`src/rtl/button_conditioner.sv`:
```
// button_conditioner: synchronises and debounces one raw push-button, then
// produces a clean level plus single-cycle press/release/long/repeat pulses
// and a wrapping tally of accepted presses.
//
// Handshake note: this block has no valid/ready interfaces. Every pulse output
// is a registered, one-cycle strobe. Consumers sample it on the next posedge
// and do not apply backpressure.
module button_conditioner #(
  parameter int SYNC_STAGES     = 2,
  parameter int DEBOUNCE_CYCLES = 4,
  parameter int HOLD_CYCLES     = 8,
  parameter int REPEAT_CYCLES   = 4,
  parameter int COUNT_W         = 8
) (
  input  logic               clk,
  input  logic               rst,
  input  logic               button,
  output logic               btn_level,
  output logic               press_pulse,
  output logic               release_pulse,
  output logic               long_pulse,
  output logic               repeat_pulse,
  output logic [COUNT_W-1:0] press_count
);

  localparam int DB_W   = $clog2(DEBOUNCE_CYCLES);
  localparam int HOLD_W = $clog2(HOLD_CYCLES);
  localparam int RPT_W  = (REPEAT_CYCLES > 1) ? $clog2(REPEAT_CYCLES) : 1;

  localparam logic [DB_W-1:0]   DB_LAST   = DB_W'(DEBOUNCE_CYCLES - 1);
  localparam logic [HOLD_W-1:0] HOLD_LAST = HOLD_W'(HOLD_CYCLES - 1);
  localparam logic [RPT_W-1:0]  RPT_LAST  = RPT_W'(REPEAT_CYCLES - 1);

  typedef enum logic [2:0] {
    IDLE        = 3'd0,
    PRESS_CHK   = 3'd1,
    PRESSED     = 3'd2,
    HELD        = 3'd3,
    RELEASE_CHK = 3'd4
  } state_t;

  logic [SYNC_STAGES-1:0] sync_q;
  logic                   s;

  state_t              state, state_n;
  logic [DB_W-1:0]     db_cnt, db_cnt_n;
  logic [HOLD_W-1:0]   hold_cnt, hold_cnt_n;
  logic [RPT_W-1:0]    rpt_cnt, rpt_cnt_n;
  logic                was_held, was_held_n;
  logic                press_n, release_n, long_n, repeat_n, level_n;
  logic [COUNT_W-1:0]  count_n;

  // Synchroniser chain: the raw button enters at bit 0 and s is the oldest flop.
  always_ff @(posedge clk) begin
    if (rst) sync_q <= '0;
    else     sync_q <= {sync_q[SYNC_STAGES-2:0], button};
  end

  assign s = sync_q[SYNC_STAGES-1];

  // State, counters and registered outputs.
  always_ff @(posedge clk) begin
    if (rst) begin
      state         <= IDLE;
      db_cnt        <= '0;
      hold_cnt      <= '0;
      rpt_cnt       <= '0;
      was_held      <= 1'b0;
      btn_level     <= 1'b0;
      press_pulse   <= 1'b0;
      release_pulse <= 1'b0;
      long_pulse    <= 1'b0;
      repeat_pulse  <= 1'b0;
      press_count   <= '0;
    end else begin
      state         <= state_n;
      db_cnt        <= db_cnt_n;
      hold_cnt      <= hold_cnt_n;
      rpt_cnt       <= rpt_cnt_n;
      was_held      <= was_held_n;
      btn_level     <= level_n;
      press_pulse   <= press_n;
      release_pulse <= release_n;
      long_pulse    <= long_n;
      repeat_pulse  <= repeat_n;
      press_count   <= count_n;
    end
  end

  // Next-state, counter updates and the next values of the outputs.
  // hold_cnt and rpt_cnt are left untouched in RELEASE_CHK, so a short release
  // glitch pauses long-press/repeat timing instead of restarting it.
  always_comb begin
    state_n    = state;
    db_cnt_n   = db_cnt;
    hold_cnt_n = hold_cnt;
    rpt_cnt_n  = rpt_cnt;
    was_held_n = was_held;
    press_n    = 1'b0;
    release_n  = 1'b0;
    long_n     = 1'b0;
    repeat_n   = 1'b0;
    count_n    = press_count;

    case (state)
      IDLE: begin
        if (s) begin
          state_n  = PRESS_CHK;
          db_cnt_n = DB_W'(1);
        end
      end
      PRESS_CHK: begin
        if (!s) begin
          state_n  = IDLE;
          db_cnt_n = '0;
        end else if (db_cnt == DB_LAST) begin
          state_n    = PRESSED;
          db_cnt_n   = '0;
          hold_cnt_n = '0;
          press_n    = 1'b1;
          count_n    = press_count + COUNT_W'(1);
        end else begin
          db_cnt_n = db_cnt + DB_W'(1);
        end
      end
      PRESSED: begin
        if (!s) begin
          state_n    = RELEASE_CHK;
          db_cnt_n   = DB_W'(1);
          was_held_n = 1'b0;
        end else if (hold_cnt == HOLD_LAST) begin
          state_n   = HELD;
          rpt_cnt_n = '0;
          long_n    = 1'b1;
        end else begin
          hold_cnt_n = hold_cnt + HOLD_W'(1);
        end
      end
      HELD: begin
        if (!s) begin
          state_n    = RELEASE_CHK;
          db_cnt_n   = DB_W'(1);
          was_held_n = 1'b1;
        end else if (rpt_cnt == RPT_LAST) begin
          rpt_cnt_n = '0;
          repeat_n  = 1'b1;
        end else begin
          rpt_cnt_n = rpt_cnt + RPT_W'(1);
        end
      end
      RELEASE_CHK: begin
        if (s) begin
          state_n  = was_held ? HELD : PRESSED;
          db_cnt_n = '0;
        end else if (db_cnt == DB_LAST) begin
          state_n   = IDLE;
          db_cnt_n  = '0;
          release_n = 1'b1;
        end else begin
          db_cnt_n = db_cnt + DB_W'(1);
        end
      end
      default: begin
        state_n  = IDLE;
        db_cnt_n = '0;
      end
    endcase

    level_n = (state_n == PRESSED) || (state_n == HELD) || (state_n == RELEASE_CHK);
  end

endmodule

```
`config.mk`:
```
export PLATFORM = ihp-sg13g2
export DESIGN_NAME = button_conditioner
export DESIGN_NICKNAME = d
export VERILOG_FILES = /design/src/rtl/button_conditioner.sv
export SDC_FILE = /design/constraint.sdc
export NUM_CORES = 1
export LEC_CHECK = 0
export CAP_MARGIN = 0
export CORE_ASPECT_RATIO = 0.75
export CORE_MARGIN = 18
export CORE_UTILIZATION = 44
export CTS_CLUSTER_SIZE = 4
export DETAILED_ROUTE_END_ITERATION = 6
export DONT_BUFFER_PORTS = 1
export PLACE_DENSITY = 0.68
export SLEW_MARGIN = 25
export SYNTH_ARGS = -nofsm -noshare
export SYNTH_HDL_FRONTEND = slang
export SYNTH_SLANG_ARGS = --single-unit
export TNS_END_PERCENT = 30
```
`constraint.sdc`:
```
create_clock -name clk -period 2.43 [get_ports clk]
set_input_delay 0.1215 -clock clk [delete_from_list [all_inputs] [get_ports clk]]
set_output_delay 0.1215 -clock clk [all_outputs]
set_load 0.02 [all_outputs]
```
# Word level (Yosys, flattened, before mapping)
# Index checks and enable logic that the tools add are counted.
totals:
  reg_bits: 26
  in_bits: 3
  out_inout_bits: 13
  elab_cells: 88
classes:
  n_addsub: 4
  n_eq_ne: 20
  mux: 32
  bitwise_logic: 5
  n_reduce_logical: 15
ops:
  columns: ["op", "n"]
  rows:
  - ["3-bit 2-to-1 mux", 12]
  - ["2-bit inequality test, second input constant", 10]
  - ["2-bit 2-to-1 mux", 9]
  - ["3-bit one-hot mux with 5 select lines", 1]
  - ["3-bit by 2-bit equality test with 1-bit output, second input constant", 4]
  - ["3-bit OR reduction", 4]
  - ["3-bit equality test, second input constant", 3]
  - ["8-bit by 1-bit adder with 8-bit output, second input constant", 1]
  - ["2-bit one-hot mux with 4 select lines", 1]
  - ["1-bit 2-to-1 mux", 6]
  - ["3-bit one-hot mux with 2 select lines", 1]
  - ["3-bit AND reduction", 2]
  - ["1-bit NOT", 5]
  - ["5-bit AND reduction", 1]
  - ["2-bit by 1-bit adder with 2-bit output, second input constant", 2]
  - ["2-bit equality test, second input constant", 2]
  - ["2-bit one-hot mux with 2 select lines", 1]
  - ["4-bit AND reduction", 1]
  - ["2-bit nonzero test", 2]
  - ["3-bit by 1-bit adder with 3-bit output, second input constant", 1]
  - ["3-bit by 1-bit equality test with 1-bit output, second input constant", 1]
  - ["3-bit zero test", 1]
  - ["1-bit logical OR", 2]
  - ["1-bit one-hot mux with 2 select lines", 1]
  - ["2 further kinds", 2]

# Depth between registers and ports, before layout
depth:
  ltp_word: 7
  mapped_depth: 6
  mapped_depth_nobuf: 4

# Worst setup path after synthesis
# OpenSTA, ideal clock, no wires.
synth_path:
  path_kind: "flip-flop to flip-flop"
  from: "reg press_count[2]"
  to: "reg press_count[7]"
  setup_ps: 118
  arrival_ps: 883
  setup_slack_ps: 1429
  stages_incl_launch_ff: 5
  synth_period_minus_slack_ps: 1001
  cell_sequence: "dfrbpq_1 > nand4_1 > nor4_2 > nand3_1 > mux2_1"
synth_via:
  elab_chain_len: 1
synth_rtl:
  columns: ["item", "line", "source"]
  rows:
  - ["from (decl)", "23", "output logic [COUNT_W-1:0] press_count"]
  - ["from (signal assigned)", "86", "press_count <= count_n;"]
  - ["8-bit by 1-bit adder with 8-bit output", "121", "count_n = press_count + COUNT_W'(1);"]
# No other way between the ends.
# A chain may end at the register's enable or synchronous reset.

# Worst setup path after layout
layout_path:
  from: "reg state[1]"
  to: "reg rpt_cnt[1]"
layout_via:
  elab_chain_len: 3
  word_cells_on_any_way: 8
  cone_classes: "5 x eq/ne; 1 x mux; 2 x reduce/logical"
layout_rtl:
  columns: ["item", "line", "source"]
  rows:
  - ["from (decl)", "45", "state_t state, state_n;"]
  - ["from (signal assigned)", "76", "state <= state_n;"]
  - ["3-bit by 2-bit equality test with 1-bit output", "105", "case (state)"]
  - ["2-bit inequality test (no source line) / 2-bit nonzero test (equally long branches)", null, null]
  - ["4-bit AND reduction (no source line)", null, null]
  - ["to (signal assigned)", "79", "rpt_cnt <= rpt_cnt_n;"]
  - ["to (decl)", "48", "logic [RPT_W-1:0] rpt_cnt, rpt_cnt_n;"]
# Several ways; a longest one is shown, not always the timed one.

==> flow_results.org <==
** Global route
- Number of antenna violations at the first check in global routing :: 0
- Entering global routing, the biggest net connects 20 pins.
- The first global-routing pass estimated 6480 um of wire.
- Number of global-route vias before repair :: 1024
- Global routing finished with a remaining overflow of 0.
- Global routing used 5.09% of the available tracks.

** Setup path
- The signal on the critical path passes through buf_1, nand3b_1, nor3_1, o21ai_1, a21oi_1.
- Worst endpoint required time :: 2.50 ns
- The worst setup path is of the reg -> reg kind.
- Maximum fanout encountered on the critical timing path :: 8
- Endpoint kind of the worst setup timing path :: flop
- Buffers & Inverters on Critical Path :: 1
- On the critical path, the stage with the largest delay is an instance of nand3b_1.
- Worst endpoint data arrival time :: 1.32 ns
- The largest single stage delay on the critical path is 0.32 ns.
- Crit start category :: flop
- Crit path max-delay family :: simple AND/OR/NAND/NOR gates

** Clock network
- Buffer cell driving the clock tree root :: buf_4
- The longest clock path from root to sink contains 2 buffers.
- Clock-pin slew was measured on the worst setup and hold paths at 0.05 ns.
- The H-tree generated during clock tree synthesis spans 2 levels.
- Number of buffers created by CTS :: 5
- CTS sink count :: 26
- Clock latency on the worst-skew pair :: 0.20 ns
- TritonCTS built the clock tree.

** Outcome
- The run finished with clean final reports.

** STA
- Headroom to the max-slew limit came out at 87.5%.
- Final critical path time including I/O delays and setup :: 1.25 ns
- The number of max-fanout violations in the final report came to 0.
- Clock skew after layout :: 0.00526 ns
- At the pin with the least slew margin, the transition time is 0.313 ns.
- RSZ-0062 raised after global routing :: false
- Adding up every negative setup slack in the final design gives 0 ns.
- Based on the critical path, the design can be clocked at up to 0.799 GHz.
- Post-route fraction of the period consumed by the critical path :: 51.5%
- Setup violations remaining at the end of the flow were counted as 0.
- Number of max-slew violations in the final report :: 0
- The final-report hold violation count is 0.

** Logic synthesis
- For this run, the register share of the synthesized area comes to 52.7%.
- A synthesized cell averages 16.8 um2.
- Area of the mapped netlist :: 2420 um2
- The synthesized design contains 26 register bits.
- In this run, distinct cell masters in the synthesized netlist total 26.
- Count of synthesis-stage warnings from yosys :: 1
- Synthesis produced a netlist whose cell count is 144.

** Die
- Overall die area :: 12200 um2
- The floorplan step set the die width to 122 um.
- Number of tap instances :: 0
- 16 I/O pins were placed.
- Vertical die dimension :: 100 um
- Num rows :: 16
- Effective utilization at floorplan :: 47.1%
- After floorplanning, the core was sized to cover 5140 um2.

** Placed design
- Detailed placement finished with a half-perimeter wire length of 2950 um.
- GP Congestion :: 0.451
- Port Buffers :: 0

** Power
- Total leakage power :: 162 nW
- Total power divided by cell area :: 285 nW/um2
- Max VDD drop :: 0.00329 V

** Job
- Across the run, the number of max-cap violations was 0.

** Drt
- For this block, the initial DRC count from the detailed router was 116.
- The count of nets left with antenna violations once routing finished came out at 0.
- Remaining DRCs :: 0
- Total Wirelength :: 4120 um
- Via count :: 1056
- Via-to-Cell Ratio :: 5.90
- The routed design uses 1670 um of Metal3 wire.
- The detailed router put a total of 2290 um of wire on Metal2.
- Wire segments on Metal4 add up to 163 um in the final route.
- The pre-antenna-repair detailed-routing pass consisted of 4 iterations.
- Dividing the detail-routed wire length by the instance count gives 23.0 um.

** Finish
- Area Growth Syn to Fin :: 12.3%
- For this run, the share of the core covered by cells in the final layout is 52.9%.
- Fill cell total of the finished layout :: 283
- The repair_antennas step left the layout with diodes totalling 0.
- Net count reported at finish :: 182
- Ratio of cells with drive above 1 in the final layout :: 5.03%
- In the layout the commonest cells are dfrbpq_1, tiehi, nor2_1.

** Hold path
- Class of the most critical hold timing path :: in -> reg
==> what timing repair did <==
item                                   4_1_cts  5_1_grt
hold buffers                                 1        1
endpoints found under the hold margin       19        1
resized for setup                            0        0
setup buffers                                0        0
==> cell families (layout without fill, tap and decap cells) <==
kind of cell	count (synthesis)	in the layout	synth area share, %
xor gates and xnor gates	5	5	3.00
DFF	26	26	52.7
other	1	26	0.300
and+or+nand+nor	68	68	26.6
AOI/OAI and AO/OA	25	25	10.3
buffers and inverters	15	25	4.20
muxes	4	4	3.00
==> sequential cells by signal, summed over array words and instances, names as in the netlist <==
| register | count |
|---|---|
| state | 3 |
| btn_level | 1 |
| db_cnt | 2 |
| press_count | 8 |
| sync_q | 2 |
| hold_cnt | 3 |
| was_held | 1 |
| press_pulse | 1 |
| repeat_pulse | 1 |
| rpt_cnt | 2 |
| long_pulse | 1 |
| release_pulse | 1 |
==> where the power goes <==
part | switching, W | internal (W) | total, W
Clock | 0.0000928 | 0.0000786 | 0.000172
Combinational | 0.0000143 | 0.00000737 | 0.0000217
Sequential | 0.00000239 | 0.000580 | 0.000582
Total | 0.000109 | 0.000666 | 0.000775
==> area by class of cell <==
| class | count | area, um2 | area share, % |
|---|---|---|---|
| clock inverters | 2 | 10.9 | 0.401 |
| flip-flops and latches | 26 | 1270 | 46.9 |
| multi-input cells | 102 | 1040 | 38.1 |
| clock buffers | 5 | 72.6 | 2.67 |
| repair buffers | 10 | 90.7 | 3.34 |
| inverters | 8 | 43.5 | 1.60 |
| tie cells | 26 | 189 | 6.95 |
==> per-layer routing <==
| layer | up-vias | part of all wire, % | GRT usage, % |
|---|---|---|---|
| Metal1 | 555 | - | - |
| Metal4 | 0 | 4.0 | 0 |
| Metal2 | 467 | 55 | 13.7 |
| Metal3 | 34 | 41 | 7.45 |
| Metal5 | - | 0 | 0 |
==> cell usage after synthesis <==
cell | count | share of area, %
dfrbpq_1 | 26 | 53
nor2_1 | 16 | 4.8
a21oi_1 | 9 | 3.4
nor2b_1 | 9 | 3.4
o21ai_1 | 9 | 3.4
inv_1 | 8 | 1.8
nand2_1 | 7 | 2.1
nor3_1 | 7 | 2.6
buf_1 | 6 | 1.8
nand2b_1 | 6 | 2.3
xnor2_1 | 5 | 3.0
and2_1 | 4 | 1.5
mux2_1 | 4 | 3.0
nand3_1 | 4 | 1.5
nor4_1 | 4 | 1.8
a21o_1 | 3 | 1.6
a22oi_1 | 3 | 1.3
nand4_1 | 3 | 1.4
nor4_2 | 3 | 2.7
nand3b_1 | 2 | 1.1
a221oi_1 | 1 | 0.60
buf_4 | 1 | 0.60
nand2b_2 | 1 | 0.60
or2_1 | 1 | 0.38
or3_1 | 1 | 0.53
tiehi | 1 | 0.30
==> worst paths after layout <==
path                        start                       to  slack, ns  cells past startpoint
max           state[1]$_SDFF_PP0_  rpt_cnt[1]$_SDFFE_PP0P_       1.18                      5
min                           rst   db_cnt[1]$_SDFFE_PP0P_       0.04                      2
max reg2reg   state[1]$_SDFF_PP0_  rpt_cnt[1]$_SDFFE_PP0P_       1.18                      5
min reg2reg  sync_q[0]$_SDFF_PP0_     sync_q[1]$_SDFF_PP0_       0.26                      1
==> metrics by stage <==
step / setup slack [ns] / instance area [um2] / power (W) / cells / hold WS [ns]
final: 1.18 / 2720 / 0.000775 / 179 / 0.0444
after global routing: 1.09 / 2720 / 0.000802 / 179 / 0.0398
after CTS: 1.20 / 2680 / 0.000778 / 175 / 0.00332
after detailed placement: 1.22 / 2580 / 0.000605 / 167 / 0.187
after global placement: 1.29 / 2580 / 0.000605 / 167 / 0.186
after floorplan: 1.43 / 2600 / 0.000606 / 169 / 0.212
Note: power is estimated with default switching activity, not from simulation.
